==> config.mk <==
export PLATFORM = ihp-sg13g2
export DESIGN_NAME = l2_frame_seq_ctrl
export DESIGN_NICKNAME = d
export VERILOG_FILES = /design/src/rtl/l2_parser_pkg.sv /design/src/rtl/keep_popcount.sv /design/src/rtl/l2_frame_seq_ctrl.sv
export SDC_FILE = /design/constraint.sdc
export NUM_CORES = 1
export LEC_CHECK = 0
export BUFFER_PORTS_ARGS = -buffer_cell sg13g2_buf_2
export CORE_ASPECT_RATIO = 1.2
export CORE_UTILIZATION = 30
export DETAILED_ROUTE_END_ITERATION = 10
export SLEW_MARGIN = 20
export SYNTH_ARGS = -nofsm -noshare
export SYNTH_HDL_FRONTEND = slang
export SYNTH_SLANG_ARGS = --single-unit
==> constraint.sdc <==
create_clock -name clk -period 2.61 [get_ports clk]
set_input_delay 0.261 -clock clk [delete_from_list [all_inputs] [get_ports clk]]
set_output_delay 0.261 -clock clk [all_outputs]
set_load 0.01 [all_outputs]
==> src/rtl/l2_parser_pkg.sv <==
// Shared types and default sizing for the L2 parser front end.
package l2_parser_pkg;

    typedef enum logic [1:0] {
        IDLE = 2'd0,
        HDR  = 2'd1,
        BODY = 2'd2,
        DROP = 2'd3
    } seq_state_e;

    localparam int L2_HDR_MIN_BYTES_DEF = 14;
    localparam int L2_HDR_MAX_BYTES_DEF = 18;
    localparam int MAX_FRAME_BYTES_DEF  = 1522;

endpackage

==> src/rtl/keep_popcount.sv <==
// Combinational population count of a byte-enable (tkeep) vector.
module keep_popcount #(
    parameter int W  = 8,
    parameter int CW = $clog2(W + 1)
) (
    input  logic [W-1:0]  keep,
    output logic [CW-1:0] count
);

    always_comb begin
        count = '0;
        for (int i = 0; i < W; i++) begin
            count = count + CW'(keep[i]);
        end
    end

endmodule

==> src/rtl/l2_frame_seq_ctrl.sv <==
// Frame sequencer: AXI-Stream handshakes -> L2 parser control strobes.
// Optional statistics counters are built when L2_FRAME_SEQ_STATS_EN is defined.
module l2_frame_seq_ctrl
    import l2_parser_pkg::*;
#(
    parameter int DATA_WIDTH          = 64,
    parameter int L2_HEADER_MIN_BYTES = L2_HDR_MIN_BYTES_DEF,
    parameter int L2_HEADER_MAX_BYTES = L2_HDR_MAX_BYTES_DEF,
    parameter int MAX_FRAME_BYTES     = MAX_FRAME_BYTES_DEF
) (
    input  logic                    clk,
    input  logic                    rst_n,
    input  logic                    s_valid,
    output logic                    s_ready,
    input  logic                    s_last,
    input  logic [DATA_WIDTH/8-1:0] s_keep,
    input  logic                    m_ready,
    output logic                    m_valid,
    output logic                    frame_start,
    output logic                    beat_accept,
    output logic                    frame_end,
    output logic                    hdr_beat,
    output logic [$clog2(L2_HEADER_MAX_BYTES/(DATA_WIDTH/8)+2)-1:0] hdr_beat_idx,
    output logic                    hdr_done,
    output logic                    runt_err,
    output logic                    oversize_err,
`ifdef L2_FRAME_SEQ_STATS_EN
    input  logic                    stat_clr,
    output logic [31:0]             stat_frames,
    output logic [31:0]             stat_runts,
    output logic [31:0]             stat_drops,
`endif
    output logic                    busy
);

    localparam int BPB = DATA_WIDTH / 8;
    localparam int BW  = $clog2(MAX_FRAME_BYTES + BPB + 1);
    localparam int IW  = $clog2(L2_HEADER_MAX_BYTES / BPB + 2);
    localparam int PCW = $clog2(BPB + 1);

    localparam logic [BW-1:0] HDR_MIN_B = BW'(L2_HEADER_MIN_BYTES);
    localparam logic [BW-1:0] HDR_MAX_B = BW'(L2_HEADER_MAX_BYTES);
    localparam logic [BW-1:0] MAX_FR_B  = BW'(MAX_FRAME_BYTES);

    seq_state_e      state_q, state_d;
    logic [BW-1:0]   bytes_seen_q, bytes_seen_d;
    logic [IW-1:0]   beat_idx_q, beat_idx_d;
    logic            hdr_done_q, hdr_done_d;
    logic            runt_err_q, runt_err_d;
    logic            oversize_err_q, oversize_err_d;

    logic [PCW-1:0]  keep_cnt;
    logic [BW:0]     sum_ext;
    logic [BW-1:0]   new_total;
    logic            acc;

    keep_popcount #(.W(BPB), .CW(PCW)) u_keep_popcount (
        .keep  (s_keep),
        .count (keep_cnt)
    );

    assign s_ready = (state_q == DROP) ? 1'b1 : m_ready;
    assign m_valid = s_valid & (state_q != DROP);
    assign acc     = s_valid & s_ready;

    // First beat restarts the count; later beats accumulate and saturate.
    assign sum_ext   = {1'b0, bytes_seen_q} + (BW + 1)'(keep_cnt);
    assign new_total = (state_q == IDLE) ? BW'(keep_cnt)
                     : (sum_ext[BW] ? {BW{1'b1}} : sum_ext[BW-1:0]);

    always_comb begin
        state_d        = state_q;
        bytes_seen_d   = bytes_seen_q;
        beat_idx_d     = beat_idx_q;
        hdr_done_d     = 1'b0;
        runt_err_d     = 1'b0;
        oversize_err_d = 1'b0;
        frame_start    = 1'b0;
        beat_accept    = 1'b0;
        frame_end      = 1'b0;
        hdr_beat       = 1'b0;
        hdr_beat_idx   = '0;
        if (acc) begin
            bytes_seen_d = new_total;
            unique case (state_q)
                IDLE: begin
                    frame_start = 1'b1;
                    beat_accept = 1'b1;
                    hdr_beat    = 1'b1;
                    if (s_last) begin
                        frame_end  = 1'b1;
                        hdr_done_d = (new_total >= HDR_MIN_B);
                        runt_err_d = (new_total <  HDR_MIN_B);
                    end else if (new_total >= HDR_MAX_B) begin
                        hdr_done_d = 1'b1;
                        state_d    = BODY;
                    end else begin
                        beat_idx_d = IW'(1);
                        state_d    = HDR;
                    end
                end
                HDR: begin
                    hdr_beat     = 1'b1;
                    hdr_beat_idx = beat_idx_q;
                    beat_accept  = 1'b1;
                    if (beat_idx_q != {IW{1'b1}}) begin
                        beat_idx_d = beat_idx_q + IW'(1);
                    end
                    if (s_last) begin
                        frame_end  = 1'b1;
                        hdr_done_d = (new_total >= HDR_MIN_B);
                        runt_err_d = (new_total <  HDR_MIN_B);
                        state_d    = IDLE;
                    end else if (new_total > MAX_FR_B) begin
                        // Only reachable when the frame limit is below the header window.
                        beat_accept    = 1'b0;
                        oversize_err_d = 1'b1;
                        state_d        = DROP;
                    end else if (new_total >= HDR_MAX_B) begin
                        hdr_done_d = 1'b1;
                        state_d    = BODY;
                    end
                end
                BODY: begin
                    if (s_last) begin
                        beat_accept = 1'b1;
                        frame_end   = 1'b1;
                        state_d     = IDLE;
                    end else if (new_total > MAX_FR_B) begin
                        oversize_err_d = 1'b1;
                        state_d        = DROP;
                    end else begin
                        beat_accept = 1'b1;
                    end
                end
                DROP: begin
                    if (s_last) begin
                        state_d = IDLE;
                    end
                end
                default: state_d = IDLE;
            endcase
        end
    end

    always_ff @(posedge clk or negedge rst_n) begin
        if (!rst_n) begin
            state_q        <= IDLE;
            bytes_seen_q   <= '0;
            beat_idx_q     <= '0;
            hdr_done_q     <= 1'b0;
            runt_err_q     <= 1'b0;
            oversize_err_q <= 1'b0;
        end else begin
            state_q        <= state_d;
            bytes_seen_q   <= bytes_seen_d;
            beat_idx_q     <= beat_idx_d;
            hdr_done_q     <= hdr_done_d;
            runt_err_q     <= runt_err_d;
            oversize_err_q <= oversize_err_d;
        end
    end

    assign hdr_done     = hdr_done_q;
    assign runt_err     = runt_err_q;
    assign oversize_err = oversize_err_q;
    assign busy         = (state_q != IDLE);

`ifdef L2_FRAME_SEQ_STATS_EN
    logic [31:0] stat_frames_q, stat_frames_d;
    logic [31:0] stat_runts_q, stat_runts_d;
    logic [31:0] stat_drops_q, stat_drops_d;

    always_comb begin
        stat_frames_d = stat_frames_q;
        stat_runts_d  = stat_runts_q;
        stat_drops_d  = stat_drops_q;
        if (stat_clr) begin
            stat_frames_d = '0;
            stat_runts_d  = '0;
            stat_drops_d  = '0;
        end else begin
            if (frame_end && !runt_err_d && stat_frames_q != '1) stat_frames_d = stat_frames_q + 32'd1;
            if (runt_err_q && stat_runts_q != '1) stat_runts_d = stat_runts_q + 32'd1;
            if (oversize_err_q && stat_drops_q != '1) stat_drops_d = stat_drops_q + 32'd1;
        end
    end

    always_ff @(posedge clk or negedge rst_n) begin
        if (!rst_n) begin
            stat_frames_q <= '0;
            stat_runts_q  <= '0;
            stat_drops_q  <= '0;
        end else begin
            stat_frames_q <= stat_frames_d;
            stat_runts_q  <= stat_runts_d;
            stat_drops_q  <= stat_drops_d;
        end
    end

    assign stat_frames = stat_frames_q;
    assign stat_runts  = stat_runts_q;
    assign stat_drops  = stat_drops_q;
`endif

endmodule

==> ihp-sg13g2_excerpts/config.mk <==
# Some lines of ihp-sg13g2/config.mk
# The design's config.mk overrides what is set with ?=.
export DONT_USE_CELLS += \
sg13g2_lgcp_1 \
sg13g2_sighold \
sg13g2_slgcp_1 \
sg13g2_dfrbp_2
export IO_PLACER_V ?= Metal2
export IO_PLACER_H ?= Metal3
export MIN_ROUTING_LAYER    ?= Metal2
export MAX_ROUTING_LAYER    ?= Metal5
==> ihp-sg13g2_excerpts/tech.lef <==
# Some lines of ihp-sg13g2/lef/sg13g2_tech.lef
LAYER Metal1
  TYPE ROUTING ;
  DIRECTION HORIZONTAL ;
  PITCH 0.42 ;
  WIDTH 0.16 ;
END Metal1
LAYER Metal2
  TYPE ROUTING ;
  DIRECTION VERTICAL ;
  PITCH 0.48 ;
  WIDTH 0.20 ;
END Metal2
LAYER Metal3
  TYPE ROUTING ;
  DIRECTION HORIZONTAL ;
  PITCH 0.42 ;
  WIDTH 0.20 ;
END Metal3
LAYER Metal4
  TYPE ROUTING ;
  DIRECTION VERTICAL ;
  PITCH 0.48 ;
  WIDTH 0.20 ;
END Metal4
LAYER Metal5
  TYPE ROUTING ;
  DIRECTION HORIZONTAL ;
  PITCH 0.42 ;
  WIDTH 0.20 ;
END Metal5
# Some lines of ihp-sg13g2/lef/sg13g2_stdcell.lef
SITE CoreSite
  CLASS CORE ;
  SIZE 0.48 BY 3.78 ;
END CoreSite
==> ihp-sg13g2_excerpts/setRC.tcl <==
# Some lines of ihp-sg13g2/setRC.tcl
# Resistance in kohm and capacitance in pF, per um of wire. Final timing uses extracted values instead.
set_layer_rc -layer Metal2 -resistance 2.53519E-03 -capacitance 1.69121E-04
set_layer_rc -layer Metal3 -resistance 1.54329E-03 -capacitance 1.82832E-04
set_layer_rc -layer Metal4 -resistance 6.31424E-04 -capacitance 1.66454E-04
set_layer_rc -layer Metal5 -resistance 6.84051E-04 -capacitance 8.57431E-05
set_wire_rc -signal -resistance 2.07259E-03 -capacitance 1.73072E-04
set_wire_rc -clock -resistance 2.48603E-03 -capacitance 1.44812E-04
==> ihp-sg13g2_excerpts/cells.lib <==
/* Excerpt of the cell library that the flow read, with its values unchanged. It holds, for a
   selection of cell families, the type with the most instances after synthesis (run 1). Some cells
   of the worst setup path after synthesis (run 1) are included. Delay tables are given for some
   arcs of that path. Where several tables fit an arc's edges, the slowest sets its delay; tables
   that set no delay on this path are left out. Other cells, attributes and tables are omitted. */
/* ihp-sg13g2/lib/sg13g2_stdcell_typ_1p20V_25C.lib */
library (sg13g2_stdcell_typ_1p20V_25C) {
  delay_model : table_lookup;
  capacitive_load_unit (1,pf);
  leakage_power_unit : "1pW";
  time_unit : "1ns";
  voltage_unit : "1V";
  nom_temperature : 25;
  nom_voltage : 1.2;
  operating_conditions (sg13g2_stdcell_typ_1p20V_25C) {
    process : 1;
    temperature : 25;
    voltage : 1.2;
  }
  lu_table_template (TIMING_DELAY_7x7ds1) {
    variable_1 : input_net_transition;
    variable_2 : total_output_net_capacitance;
  }
  cell (sg13g2_a21oi_1) {
    area : 9.072;
    cell_leakage_power : 114.477;
    pin (Y) {
      direction : "output";
      function : "!((A1*A2)+B1)";
    }
    pin (A1) {
      direction : "input";
      capacitance : 0.00301392;
    }
    pin (A2) {
      direction : "input";
      capacitance : 0.00304949;
    }
    pin (B1) {
      direction : "input";
      capacitance : 0.00287829;
    }
  }
  cell (sg13g2_a221oi_1) {
    area : 14.5152;
    pin (Y) {
      direction : "output";
      function : "!((A1*A2)+(B1*B2)+C1)";
      timing () {
        related_pin : "B1";
        timing_sense : negative_unate;
        timing_type : combinational;
        when : "(A1 * !A2 * B2 * !C1)";
        cell_rise (TIMING_DELAY_7x7ds1) {
          index_1 ("0.0186, 0.0966, 0.174, 0.3294, 0.6408, 1.263, 2.5074");
          index_2 ("0.001, 0.0234, 0.039, 0.0648, 0.108, 0.18, 0.3");
          values ( \
            "0.0954356, 0.296232, 0.433787, 0.660945, 1.04095, 1.67418, 2.72955", \
            "0.122105, 0.32595, 0.464102, 0.691878, 1.0722, 1.70558, 2.76193", \
            "0.141586, 0.351917, 0.490416, 0.718543, 1.0994, 1.73289, 2.78956", \
            "0.169938, 0.40228, 0.54362, 0.772564, 1.15366, 1.78748, 2.84372", \
            "0.207464, 0.48954, 0.64349, 0.881386, 1.26593, 1.90095, 2.95675", \
            "0.254606, 0.618826, 0.801697, 1.06937, 1.4767, 2.12261, 3.17955", \
            "0.323366, 0.80188, 1.03714, 1.36095, 1.83484, 2.5348, 3.6255" \
          );
        }
      }
    }
    pin (A1) {
      direction : "input";
      capacitance : 0.00296655;
    }
    pin (A2) {
      direction : "input";
      capacitance : 0.00300247;
    }
    pin (B1) {
      direction : "input";
      capacitance : 0.00292453;
    }
    pin (B2) {
      direction : "input";
      capacitance : 0.00302059;
    }
    pin (C1) {
      direction : "input";
      capacitance : 0.0028559;
    }
  }
  cell (sg13g2_inv_1) {
    area : 5.4432;
    cell_leakage_power : 63.0032;
    pin (Y) {
      direction : "output";
      function : "!(A)";
    }
    pin (A) {
      direction : "input";
      capacitance : 0.00286745;
    }
  }
  cell (sg13g2_nor2_1) {
    area : 7.2576;
    cell_leakage_power : 82.9235;
    pin (Y) {
      direction : "output";
      function : "!(A+B)";
    }
    pin (A) {
      direction : "input";
      capacitance : 0.00304068;
    }
    pin (B) {
      direction : "input";
      capacitance : 0.00291906;
    }
  }
  cell (sg13g2_o21ai_1) {
    area : 9.072;
    cell_leakage_power : 126.64;
    pin (Y) {
      direction : "output";
      function : "!((A1+A2)*B1)";
    }
    pin (A1) {
      direction : "input";
      capacitance : 0.00337155;
    }
    pin (A2) {
      direction : "input";
      capacitance : 0.0033406;
    }
    pin (B1) {
      direction : "input";
      capacitance : 0.00320963;
    }
  }
  cell (sg13g2_xnor2_1) {
    area : 14.5152;
    pin (Y) {
      direction : "output";
      function : "!(A^B)";
      timing () {
        related_pin : "B";
        timing_sense : non_unate;
        timing_type : combinational;
        cell_rise (TIMING_DELAY_7x7ds1) {
          index_1 ("0.0186, 0.0966, 0.174, 0.3294, 0.6408, 1.263, 2.5074");
          index_2 ("0.001, 0.0234, 0.039, 0.0648, 0.108, 0.18, 0.3");
          values ( \
            "0.04714, 0.18021, 0.270233, 0.418857, 0.667403, 1.08137, 1.77114", \
            "0.0754391, 0.216223, 0.306536, 0.455278, 0.70431, 1.11826, 1.80917", \
            "0.0931871, 0.250497, 0.341779, 0.490536, 0.739384, 1.15429, 1.84316", \
            "0.117208, 0.310498, 0.410206, 0.56315, 0.812356, 1.22616, 1.91621", \
            "0.149833, 0.402467, 0.524303, 0.697577, 0.959387, 1.37655, 2.06584", \
            "0.191337, 0.52849, 0.685582, 0.903255, 1.20989, 1.66133, 2.36013", \
            "0.243792, 0.692733, 0.905899, 1.19166, 1.58563, 2.13011, 2.91259" \
          );
        }
      }
    }
    pin (A) {
      direction : "input";
      capacitance : 0.00562179;
    }
    pin (B) {
      direction : "input";
      capacitance : 0.00508831;
    }
  }
}
# ---- Cells and area after synthesis (run 1), for the excerpt's cell types
# lib_cell n total_area_um2
set synth_cells_by_type {}
lappend synth_cells_by_type {a21oi_1 32 290.3}
lappend synth_cells_by_type {o21ai_1 32 290.3}
lappend synth_cells_by_type {nor2_1 23 166.9}
lappend synth_cells_by_type {inv_1 20 108.9}
lappend synth_cells_by_type {xnor2_1 12 174.2}
lappend synth_cells_by_type {a221oi_1 5 72.6}
lappend synth_cells_by_type {{other types (26)} 149 2289.7}
lappend synth_cells_by_type {total 273 3392.8}

# ---- Worst setup path after synthesis (run 1), arc by arc
# OpenSTA, ideal clock, no wires.
dict set report synth_launch {
  path_kind {in2out}
  port_arrival_ns 0.2610
}
# lib_cell arc edge_in_out input_transition_ns fanout load_pF cell_delay_ns t_out_ns
set synth_arcs {}
lappend synth_arcs {buf_8 {A -> X} {fall -> fall} 0.0000 10 0.0318 0.0650 0.3260}
lappend synth_arcs {xor2_1 {B -> X} {fall -> fall} 0.0268 6 0.0202 0.1365 0.4625}
lappend synth_arcs {mux2_1 {A1 -> X} {fall -> fall} 0.1333 1 0.0029 0.1467 0.6092}
lappend synth_arcs {a221oi_1 {B1 -> Y} {fall -> rise} 0.0384 1 0.0035 0.1250 0.7342}
lappend synth_arcs {o21ai_1 {A2 -> Y} {rise -> fall} 0.1140 6 0.0200 0.1587 0.8929}
lappend synth_arcs {nor4_2 {B -> Y} {fall -> rise} 0.1329 8 0.0287 0.3078 1.2006}
lappend synth_arcs {xnor2_1 {B -> Y} {rise -> rise} 0.3039 3 0.0085 0.1763 1.3770}
lappend synth_arcs {and4_1 {D -> X} {rise -> rise} 0.1438 1 0.0029 0.1874 1.5643}
lappend synth_arcs {a221oi_1 {C1 -> Y} {rise -> fall} 0.0394 1 0.0033 0.0377 1.6020}
lappend synth_arcs {o21ai_1 {A1 -> Y} {fall -> rise} 0.0716 3 0.0088 0.1417 1.7438}
lappend synth_arcs {a21o_1 {A2 -> X} {rise -> rise} 0.1250 2 0.0087 0.1514 1.8952}
lappend synth_arcs {a21oi_2 {A2 -> Y} {rise -> fall} 0.0520 3 0.0114 0.0758 1.9710}
lappend synth_arcs {o21ai_1 {A2 -> Y} {fall -> rise} 0.0684 1 0.0100 0.1423 2.1133}
dict set report synth_path_end {
  t_arrival_ns 2.1133
  required_time_ns 2.3490
  slack_ns 0.2357
}

==> results of run 1 <==
-- worst paths after layout --
path | end | depth (start not counted) | start
setup / recovery | beat_accept | 17 | s_keep[7]
hold / removal | state_q[1] | 3 | m_ready
setup reg to reg | hdr_done | 14 | bytes_seen_q[0]
hold reg to reg | bytes_seen_q[7] | 2 | bytes_seen_q[7]
max in group asynchronous | bytes_seen_q[8] | 2 | rst_n
min in group asynchronous | beat_idx_q[0] | 1 | rst_n
-- flip-flops by register name, indices dropped and copies added, names as in the netlist --
signal,cells
hdr_done,1
oversize_err,1
state_q,2
bytes_seen_q,11
beat_idx_q,2
runt_err,1
-- cell families after synthesis --
family / Yosys count / share of synthesized area
compound gates: 83 / 0.245
xor+xnor: 17 / 0.0727
buf+inv: 31 / 0.0626
flops: 18 / 0.260
mux: 6 / 0.0321
simple gates: 118 / 0.328
-- final cells by class --
| type | instances | area, sq um | area share |
|---|---|---|---|
| sequential | 18 | 882 | 0.224 |
| inverter | 20 | 109 | 0.0276 |
| multi-input combinational | 224 | 2330 | 0.590 |
| timing repair buffer | 62 | 543 | 0.138 |
| clock buffer | 5 | 72.6 | 0.0184 |
| clock inverter | 2 | 10.9 | 0.00276 |
-- where the power goes --
group / internal, mW / switching, mW
registers: 0.464 / 0.0510
clock network: 0.0727 / 0.0658
logic: 0.299 / 0.393
-- cell usage after synthesis --
library cell	instances
a21o_1	8
a21oi_1	32
a21oi_2	3
a221oi_1	5
a22oi_1	3
and2_1	12
and3_1	8
and3_2	1
and4_1	3
buf_1	9
buf_4	1
buf_8	1
dfrbpq_1	18
inv_1	20
mux2_1	6
nand2_1	19
nand2b_1	4
nand3_1	13
nand3b_1	2
nand4_1	7
nor2_1	23
nor2b_1	2
nor3_1	12
nor3_2	1
nor4_1	3
nor4_2	1
o21ai_1	32
or2_1	2
or3_1	2
or4_1	3
xnor2_1	12
xor2_1	5
-- layer usage --
metal	vias up	wire, um
Metal5	-	0
Metal4	0	163
Metal3	35	2950
Metal2	933	3990
Metal1	1106	-
-- repair_timing --
action	CTS	global route
setup endpoints to repair	1	1
gates resized for setup	0	16
pin swaps	1	16
hold buffers	0	0
setup buffers	2	12
hold endpoints to repair	0	0
-- stage by stage --
stage	hold WS [ps]	setup TNS, ps	cell area, sq um
final	292	0	3940
after global routing	284	-44.0	3940
after CTS	287	0	3790
after detailed placement	305	-18.1	3680
after global placement	297	0	3680
after floorplan	275	0	3390
-- worst register-to-register path, stage by stage, from the launching register on --
cell	delay (ps)
dfrbpq_1	270
nor3_1	90
mux2_1	120
or4_1	200
o21ai_1	80
buf_1	120
nand4_1	120
nand3_1	100
buf_1	100
nand3_1	150
buf_1	150
a22oi_1	140
nand3b_1	150
a21o_1	140
nor3_2	60
==> impl_metrics.yaml, run 1 <==
run_status:
  status: "complete, no violations"
drt:
  dr.pass1.iters: 4
  vias: 2074
  detail_route.wl_per_cell_um: 21.4
  drt_iter0_markers: 89
  routed_wl_mm: 7.10
  vias_per_cell: 6.27
  ant_nets: 0
  remaining_drc_errors: 0
synth:
  ys_ff_latch: 18
  synth.area.top_cells: "dfrbpq_1 (26%), a21oi_1 (8.6%), o21ai_1 (8.6%)"
  synth_top_area_frac: 0.260
  ys_types: 32
  synth_area_leader_cell: "dfrbpq_1"
  synthCells: 273
  syn_nets: 286
  ys_seq_area_frac: 0.260
  synth.cell_area_sq_um: 3390
  ys_warn_count: 1
  synth.avg_cell_area_sq_um: 12.4
timing:
  hold_violations: 0
  fin_ws_ps: 90.7
  fin_skew_ps: 6.47
  slew_violations: 0
  post-route-period-util: 0.965
  setup_viol: 0
  slew_headroom: 0.902
  worst_pin_slew_ps: 245
  finalWorstPathRequiredPeriod_ps: 2520
  max_freq_mhz: 397
  drv_fanout: 0
cts:
  cts_root_buffer: "buf_4"
  cts.sinks: 18
  numCtsBuffers: 5
  cts-htree-levels: 2
  cts_buffer_depth: 2
  cts_tree: "done"
  clk_pin_slew_ps: 40
  clk_latency_ps: 190
worst_setup_path:
  cp_max_fo: 7
  r2r_slack_ps: 520
  critical_path_required_ps: 2350
  path_class: "input pin to output pin"
  critPathTopFamily: "compound AO/OA/AOI/OAI gates"
  crit_chain: "buf_2 -> buf_2 -> nand3b_1 -> o21ai_1 -> a221oi_1 -> o21ai_1 -> buf_2 -> nor4_2 -> xnor2_1 -> buf_1 -> nor2_1 -> a221oi_1 -> o21ai_1 -> a21o_1 -> a21oi_2 -> o21ai_1 -> buf_2"
  slowest_stage: "nor4_2"
  start_kind: "input pin"
  critPathBufInv: 5
  worst_path_largest_cell_delay_ps: 240
  cp.arrival_ps: 2260
  endpoint_kind: "output pin"
layout:
  drive_above_1_share: 0.145
  fin_util: 0.361
  fillers: 769
  final_cell_count_no_fill: 331
  diodes: 0
  area_delta_synth_final_pct: 16.3
  mostFrequentLayoutCells: "o21ai_1 (32), buf_1 (31), a21oi_1 (29)"
  mostFrequentLayoutCell: "o21ai_1"
  layout.nets: 344
floorplanning:
  io_pins: 25
  tap_cells: 0
  dieHeight_um: 151
  core_sq_um: 10900
  initial_core_util: 0.310
  die_w_um: 132
  rows: 30
  dieArea_sq_um: 20000
run:
  maxCapViolCount: 0
grt:
  grt_max_degree: 9
  grt_util_metal2: 0.133
  grtUsageTotal: 0.0495
  antenna_found_initial: 0
  grt_pass1_vias: 2024
  grtUsagemetal4: 0
  use_metal3: 0.0725
  overflow: 0
  grt_pass1_wl_mm: 11.8
  top_usage_layer: "Metal2"
power:
  leakagePower_nw: 445
  p_per_area_nw_per_um2: 341
  finalPower_mw: 1.35
  irDropWorstVdd_mv: 4.26
place:
  dpl_worst_slack_ps: -18.1
  placed_cells: 310
  post-dp-hpwl_mm: 5.64
  io_buffers: 24
  gp_congestion: 0.485
worst_hold_path:
  min_path_type: "input pin to register"
(Power assumes the default switching activity.)
==> run 2: changes to the inputs <==
- CELL_PAD_IN_SITES_DETAIL_PLACEMENT: not set -> 1
- CELL_PAD_IN_SITES_GLOBAL_PLACEMENT: not set -> 1
- PLACE_DENSITY_LB_ADDON: not set -> 0.1
==> impl_metrics.yaml, run 2 (synthesis results as in run 1) <==
run_status:
  status: "complete, no violations"
worst_setup_path:
  path_class: "input pin to output pin"
  r2r_end: "hdr_done"
  start_kind: "input pin"
  cp_max_fo: 8
  critical_path_required_ps: 2350
  r2r_slack_ps: 500
  timing.rr.start: "bytes_seen_q[0]"
  worstRegToRegCells: 13
  cp.arrival_ps: 2230
  endpoint_kind: "output pin"
timing:
  holdWs_ps: 276
  drv_fanout: 0
  finalWorstPathRequiredPeriod_ps: 2490
  setup_viol: 0
  hold_violations: 0
  fin_skew_ps: 1.97
  rsz0062_at_grt: "yes"
  slew_violations: 0
  post-route-period-util: 0.953
  worst_pin_slew_ps: 273
  slew_headroom: 0.891
  max_freq_mhz: 402
floorplanning:
  initial_core_util: 0.310
  die_w_um: 132
  core_sq_um: 10900
  io_pins: 25
  tap_cells: 0
  dieArea_sq_um: 20000
  dieHeight_um: 151
  rows: 30
layout:
  reg_top3: "bytes_seen_q: 11 flops, beat_idx_q: 2 flops, state_q: 2 flops"
  layout.nets: 353
  regMostFlops: "bytes_seen_q"
  diodes: 0
  drive_above_1_share: 0.141
  mostFrequentLayoutCell: "buf_1"
  mostFrequentLayoutCells: "buf_1 (39), o21ai_1 (32), a21oi_1 (30)"
  fin_area_sq_um: 4120
  fin_util: 0.376
  final_cell_count_no_fill: 340
  largest_reg_flops: 11
  area_delta_synth_final_pct: 21.3
cts:
  cts_buffer_depth: 2
  cts_root_buffer: "buf_4"
  cts-htree-levels: 2
  clk_pin_slew_ps: 40
  cts.sinks: 18
  numCtsBuffers: 5
  clk_latency_ps: 190
  cts_tree: "done"
worst_hold_path:
  min_from: "m_ready"
  min_to: "state_q[1]"
  hold-path-cell-count: 3
  min_path_type: "input pin to register"
place:
  gp_congestion: 0.480
  dpl_cell_area_sq_um: 3720
  placed_cells: 315
  post-dp-hpwl_mm: 6.52
  io_buffers: 24
drt:
  ant_nets: 0
  detail_route.wl_per_cell_um: 24.9
  drt_iter0_markers: 118
  vias: 2106
  dr.pass1.iters: 4
  vias_per_cell: 6.19
  routed_wl_mm: 8.45
  remaining_drc_errors: 0
grt:
  antenna_found_initial: 0
  grt_pass1_wl_mm: 13.0
  grt_pass1_vias: 2117
  grt_max_degree: 9
  overflow: 0
  grtUsageTotal: 0.0557
power:
  irDropWorstVdd_mv: 1.76
  leakagePower_nw: 411
  finalPower_mw: 1.40
  p_per_area_nw_per_um2: 340
run:
  maxCapViolCount: 0
[run 2: cell types whose count changed in the layout (fill, tap and decap cells not counted), sizes merged]
cell / change
buf: +9
[run 2: what timing repair did]
item                       4_1_cts  5_1_grt
setup endpoints to repair        0        1
setup buffers                    0       18
resized for setup                0       22
hold buffers                     0        0
[run 2: worst max-delay path by stage]
stage               cells after the start           to      start  slack [ps]
global route                           16  beat_accept  s_keep[6]         -60
detailed placement                     16  beat_accept  s_keep[6]          20
finish                                 16  beat_accept  s_keep[1]         120
global placement                       16  beat_accept  s_keep[6]          -2
floorplan                              13  beat_accept  s_keep[6]         240
CTS                                    17  beat_accept  s_keep[1]          10
[run 2: per-layer routing]
metal | wire length (um) | global-route usage | vias to the layer above | part of all wire
Metal1 | - | - | 1123 | -
Metal2 | 5170 | 0.161 | 945 | 0.61
Metal3 | 3050 | 0.0714 | 38 | 0.36
Metal4 | 240 | 0.00162 | 0 | 0.028
Metal5 | 0 | 0 | - | 0
[run 2: critical path, cell delays in order]
cell and delay [ps]:
buf_16 60, xnor2_1 90, xnor2_1 130, buf_2 140
mux2_1 170, or4_1 210, o21ai_1 90, and3_2 220
o21ai_1 80, o21ai_1 180, buf_2 140, nand4_1 110
a21o_1 130, nand3_1 50, o21ai_1 60, buf_2 90
[run 2: power breakdown]
part	switching [mW]	total, mW	internal (mW)
clock network	0.0703	0.143	0.0728
registers	0.0540	0.518	0.464
logic	0.421	0.739	0.318
total	0.545	1.40	0.855
[run 2: area by class of cell]
| type | count | area [sq um] |
|---|---|---|
| Multi-Input combinational cell | 224 | 2320 |
| Timing Repair Buffer | 71 | 717 |
| Inverter | 20 | 109 |
| Fill cell | 847 | 6830 |
| Clock inverter | 2 | 10.9 |
| Clock buffer | 5 | 72.6 |
| Sequential cell | 18 | 882 |
[run 2: stage by stage]
| step | TNS (ps) | setup slack, ps |
|---|---|---|
| 6_report | 0 | 122 |
| 2_1_floorplan | 0 | 236 |
| 3_3_place_gp | -2.09 | -2.09 |
| 4_1_cts | 0 | 14.3 |
| 3_5_place_dp | 0 | 21.6 |
| 5_1_grt | -60.0 | -60.0 |
==> run 3: changes to the inputs <==
- SYNTH_HIERARCHICAL: not set -> 1
==> impl_metrics.yaml, run 3 <==
cts:
  cts-htree-levels: 2
  cts_tree: "done"
  clk_latency_ps: 190
  clk_pin_slew_ps: 40
  holdBufCountCts: 0
  cts_root_buffer: "buf_4"
  numCtsBuffers: 5
  cts.sinks: 18
  cts_buffer_depth: 2
drt:
  top_layer_used: "Metal4"
  vias_per_cell: 6.14
  route.metal3.wl_mm: 3.20
  dr.pass1.iters: 4
  ant_nets: 0
  vias: 2150
  routed_wl_mm: 8.59
  drt_iter0_markers: 117
  remaining_drc_errors: 0
  dr_wl_metal4_um: 123
  wl_metal2_mm: 5.26
  detail_route.wl_per_cell_um: 24.5
worst_hold_path:
  hold-path-cell-count: 2
  min_path_type: "input pin to register"
worst_setup_path:
  path_class: "input pin to output pin"
  endpoint_kind: "output pin"
  worstRegToRegCells: 11
  cp_max_fo: 5
  start_kind: "input pin"
  critical_path_required_ps: 2350
  cp.arrival_ps: 2370
synth:
  synth.area.top_cells: "dfrbpq_1 (27%), a21oi_1 (7.6%), o21ai_1 (6.5%)"
  synthCells: 265
  synth.cell_area_sq_um: 3330
  synth_top_flop_cell: "dfrbpq_1"
  ys_seq_area_frac: 0.265
  ys_types: 36
  syn_nets: 278
  synth.most_common_cell: "a21oi_1"
  ys_warn_count: 4
  synth.avg_cell_area_sq_um: 12.6
  ys_ff_latch: 18
  synth_area_leader_cell: "dfrbpq_1"
  synth_top_area_frac: 0.265
  ys_top_cells_by_count: "a21oi_1 (28), nor2_1 (27), o21ai_1 (24)"
floorplanning:
  io_pins: 25
  core_sq_um: 10800
  dieHeight_um: 150
  dieArea_sq_um: 19700
  initial_core_util: 0.307
  rows: 30
  tap_cells: 0
  die_w_um: 131
power:
  p_int_uw: 896
  p_comb_frac: 0.544
  irDropWorstVdd_mv: 2.70
  leakagePower_nw: 402
  finalPower_mw: 1.50
  power.switching_uw: 605
  switching_share: 0.403
  seqPwrFrac: 0.363
  clkPwrFrac: 0.093
  p_per_area_nw_per_um2: 364
layout:
  regMostFlops: "bytes_seen_q"
  diodes: 0
  largest_reg_flops: 11
  mostFrequentLayoutCells: "buf_1 (57), a21oi_1 (28), buf_2 (28)"
  multi_input_area_sq_um: 2240
  fin_area_sq_um: 4130
  mostFrequentLayoutCell: "buf_1"
  reg_top3: "bytes_seen_q: 11 flops, beat_idx_q: 2 flops, state_q: 2 flops"
  fillers: 838
  layout.nets: 363
  drive_above_1_share: 0.166
  seq_area_sq_um: 882
  area_delta_synth_final_pct: 24.1
run_status:
  violations: "negative setup slack"
  status: "finished, violations left"
grt:
  overflow: 0
  grt_max_degree: 9
  grtUsageTotal: 0.0619
  antenna_found_initial: 0
  grt_pass1_wl_mm: 14.0
  grt_pass1_vias: 2217
timing:
  drv_fanout: 0
  hold_violations: 0
  holdWs_ps: 282
  slew_headroom: 0.865
  slew_violations: 0
  worst_pin_slew_ps: 339
  setup_viol: 1
  finalWorstPathRequiredPeriod_ps: 2630
  post-route-period-util: 1.01
  max_freq_mhz: 380
  fin_skew_ps: 3.47
  rsz0062_at_grt: "yes"
  fin_ws_ps: -25.0
place:
  dpl_cell_area_sq_um: 3830
  gp_congestion: 0.480
  post-dp-hpwl_mm: 6.88
  io_buffers: 24
run:
  maxCapViolCount: 0
-- run 3: changes by cell type after synthesis, sizes merged, moves of 3 or more --
cell    before  now
mux2         6    2
a21oi       35   32
buf         11   14
and3         9    5
nand2b       4    7
nand2       19   15
inv         20   17
a221oi       5   12
o21ai       32   24
nor2        23   28
xnor2       12    9
a22oi        3   12
nand4        7    3
-- run 3: path summary, 6_finish.rpt --
| path | to | slack, ps | startpoint |
|---|---|---|---|
| min reg2reg | beat_idx_q[1] | 310 | beat_idx_q[1] |
| min | state_q[1] | 280 | s_last |
| max | beat_accept | -20 | s_keep[7] |
| max in group asynchronous | bytes_seen_q[1] | 2010 | rst_n |
| max reg2reg | state_q[0] | 920 | bytes_seen_q[0] |
| min in group asynchronous | hdr_done | 290 | rst_n |
-- run 3: power by group through the flow --
stage	registers [mW]	clock network, mW	logic [mW]
after global routing	0.555	0.157	0.919
after floorplan	0.516	0	0.532
after CTS	0.546	0.145	0.781
final	0.545	0.139	0.818
after detailed placement	0.549	0	0.748
after global placement	0.548	0	0.746
-- run 3: logic make-up after synthesis --
kind of cell	after synthesis	share of synthesized area
DFF	18	0.265
and+or+nand+nor	112	0.312
xor gates and xnor gates	12	0.0524
muxes	2	0.0109
AOI/OAI and AO/OA	90	0.290
buffers and inverters	31	0.0693
-- run 3: worst max-delay path, stage by stage --
cell	delay, ps
buf_8	60
buf_1	70
nand2_1	70
nand2_2	70
a221oi_1	190
a21oi_2	110
nor4_2	180
mux2_2	230
a221oi_1	160
buf_2	130
buf_1	80
o21ai_1	60
a221oi_1	150
a221oi_1	110
a22oi_1	120
or2_1	120
and3_1	110
buf_2	80
-- run 3: stage by stage --
step           cells  utilization  TNS [ps]  setup WS (ps)
3_5_place_dp     328        0.353     -76.2          -76.2
5_1_grt          350        0.381      -200           -200
4_1_cts          341        0.371    -0.239         -0.239
3_3_place_gp     328        0.353     -46.0          -46.0
2_1_floorplan    265            -         0            155
6_report         350        0.381     -25.0          -25.0
-- run 3: cell type report --
type / count / area share
clock buffers: 5 / 0.0176
clock inverters: 2 / 0.00264
inverters: 17 / 0.0224
multi-input cells: 216 / 0.541
flip-flops and latches: 18 / 0.214
repair buffers: 92 / 0.203
-- run 3: routing by layer --
| layer | GRT usage | vias to the layer above |
|---|---|---|
| Metal1 | - | 1146 |
| Metal2 | 0.185 | 969 |
| Metal3 | 0.0789 | 35 |
| Metal4 | 0 | 0 |
| Metal5 | 0 | - |
-- run 3: repair_timing --
action,in CTS,in global routing
setup buffers,6,10
resized for setup,7,6
pin swaps,6,18
endpoints found under the setup margin,1,1
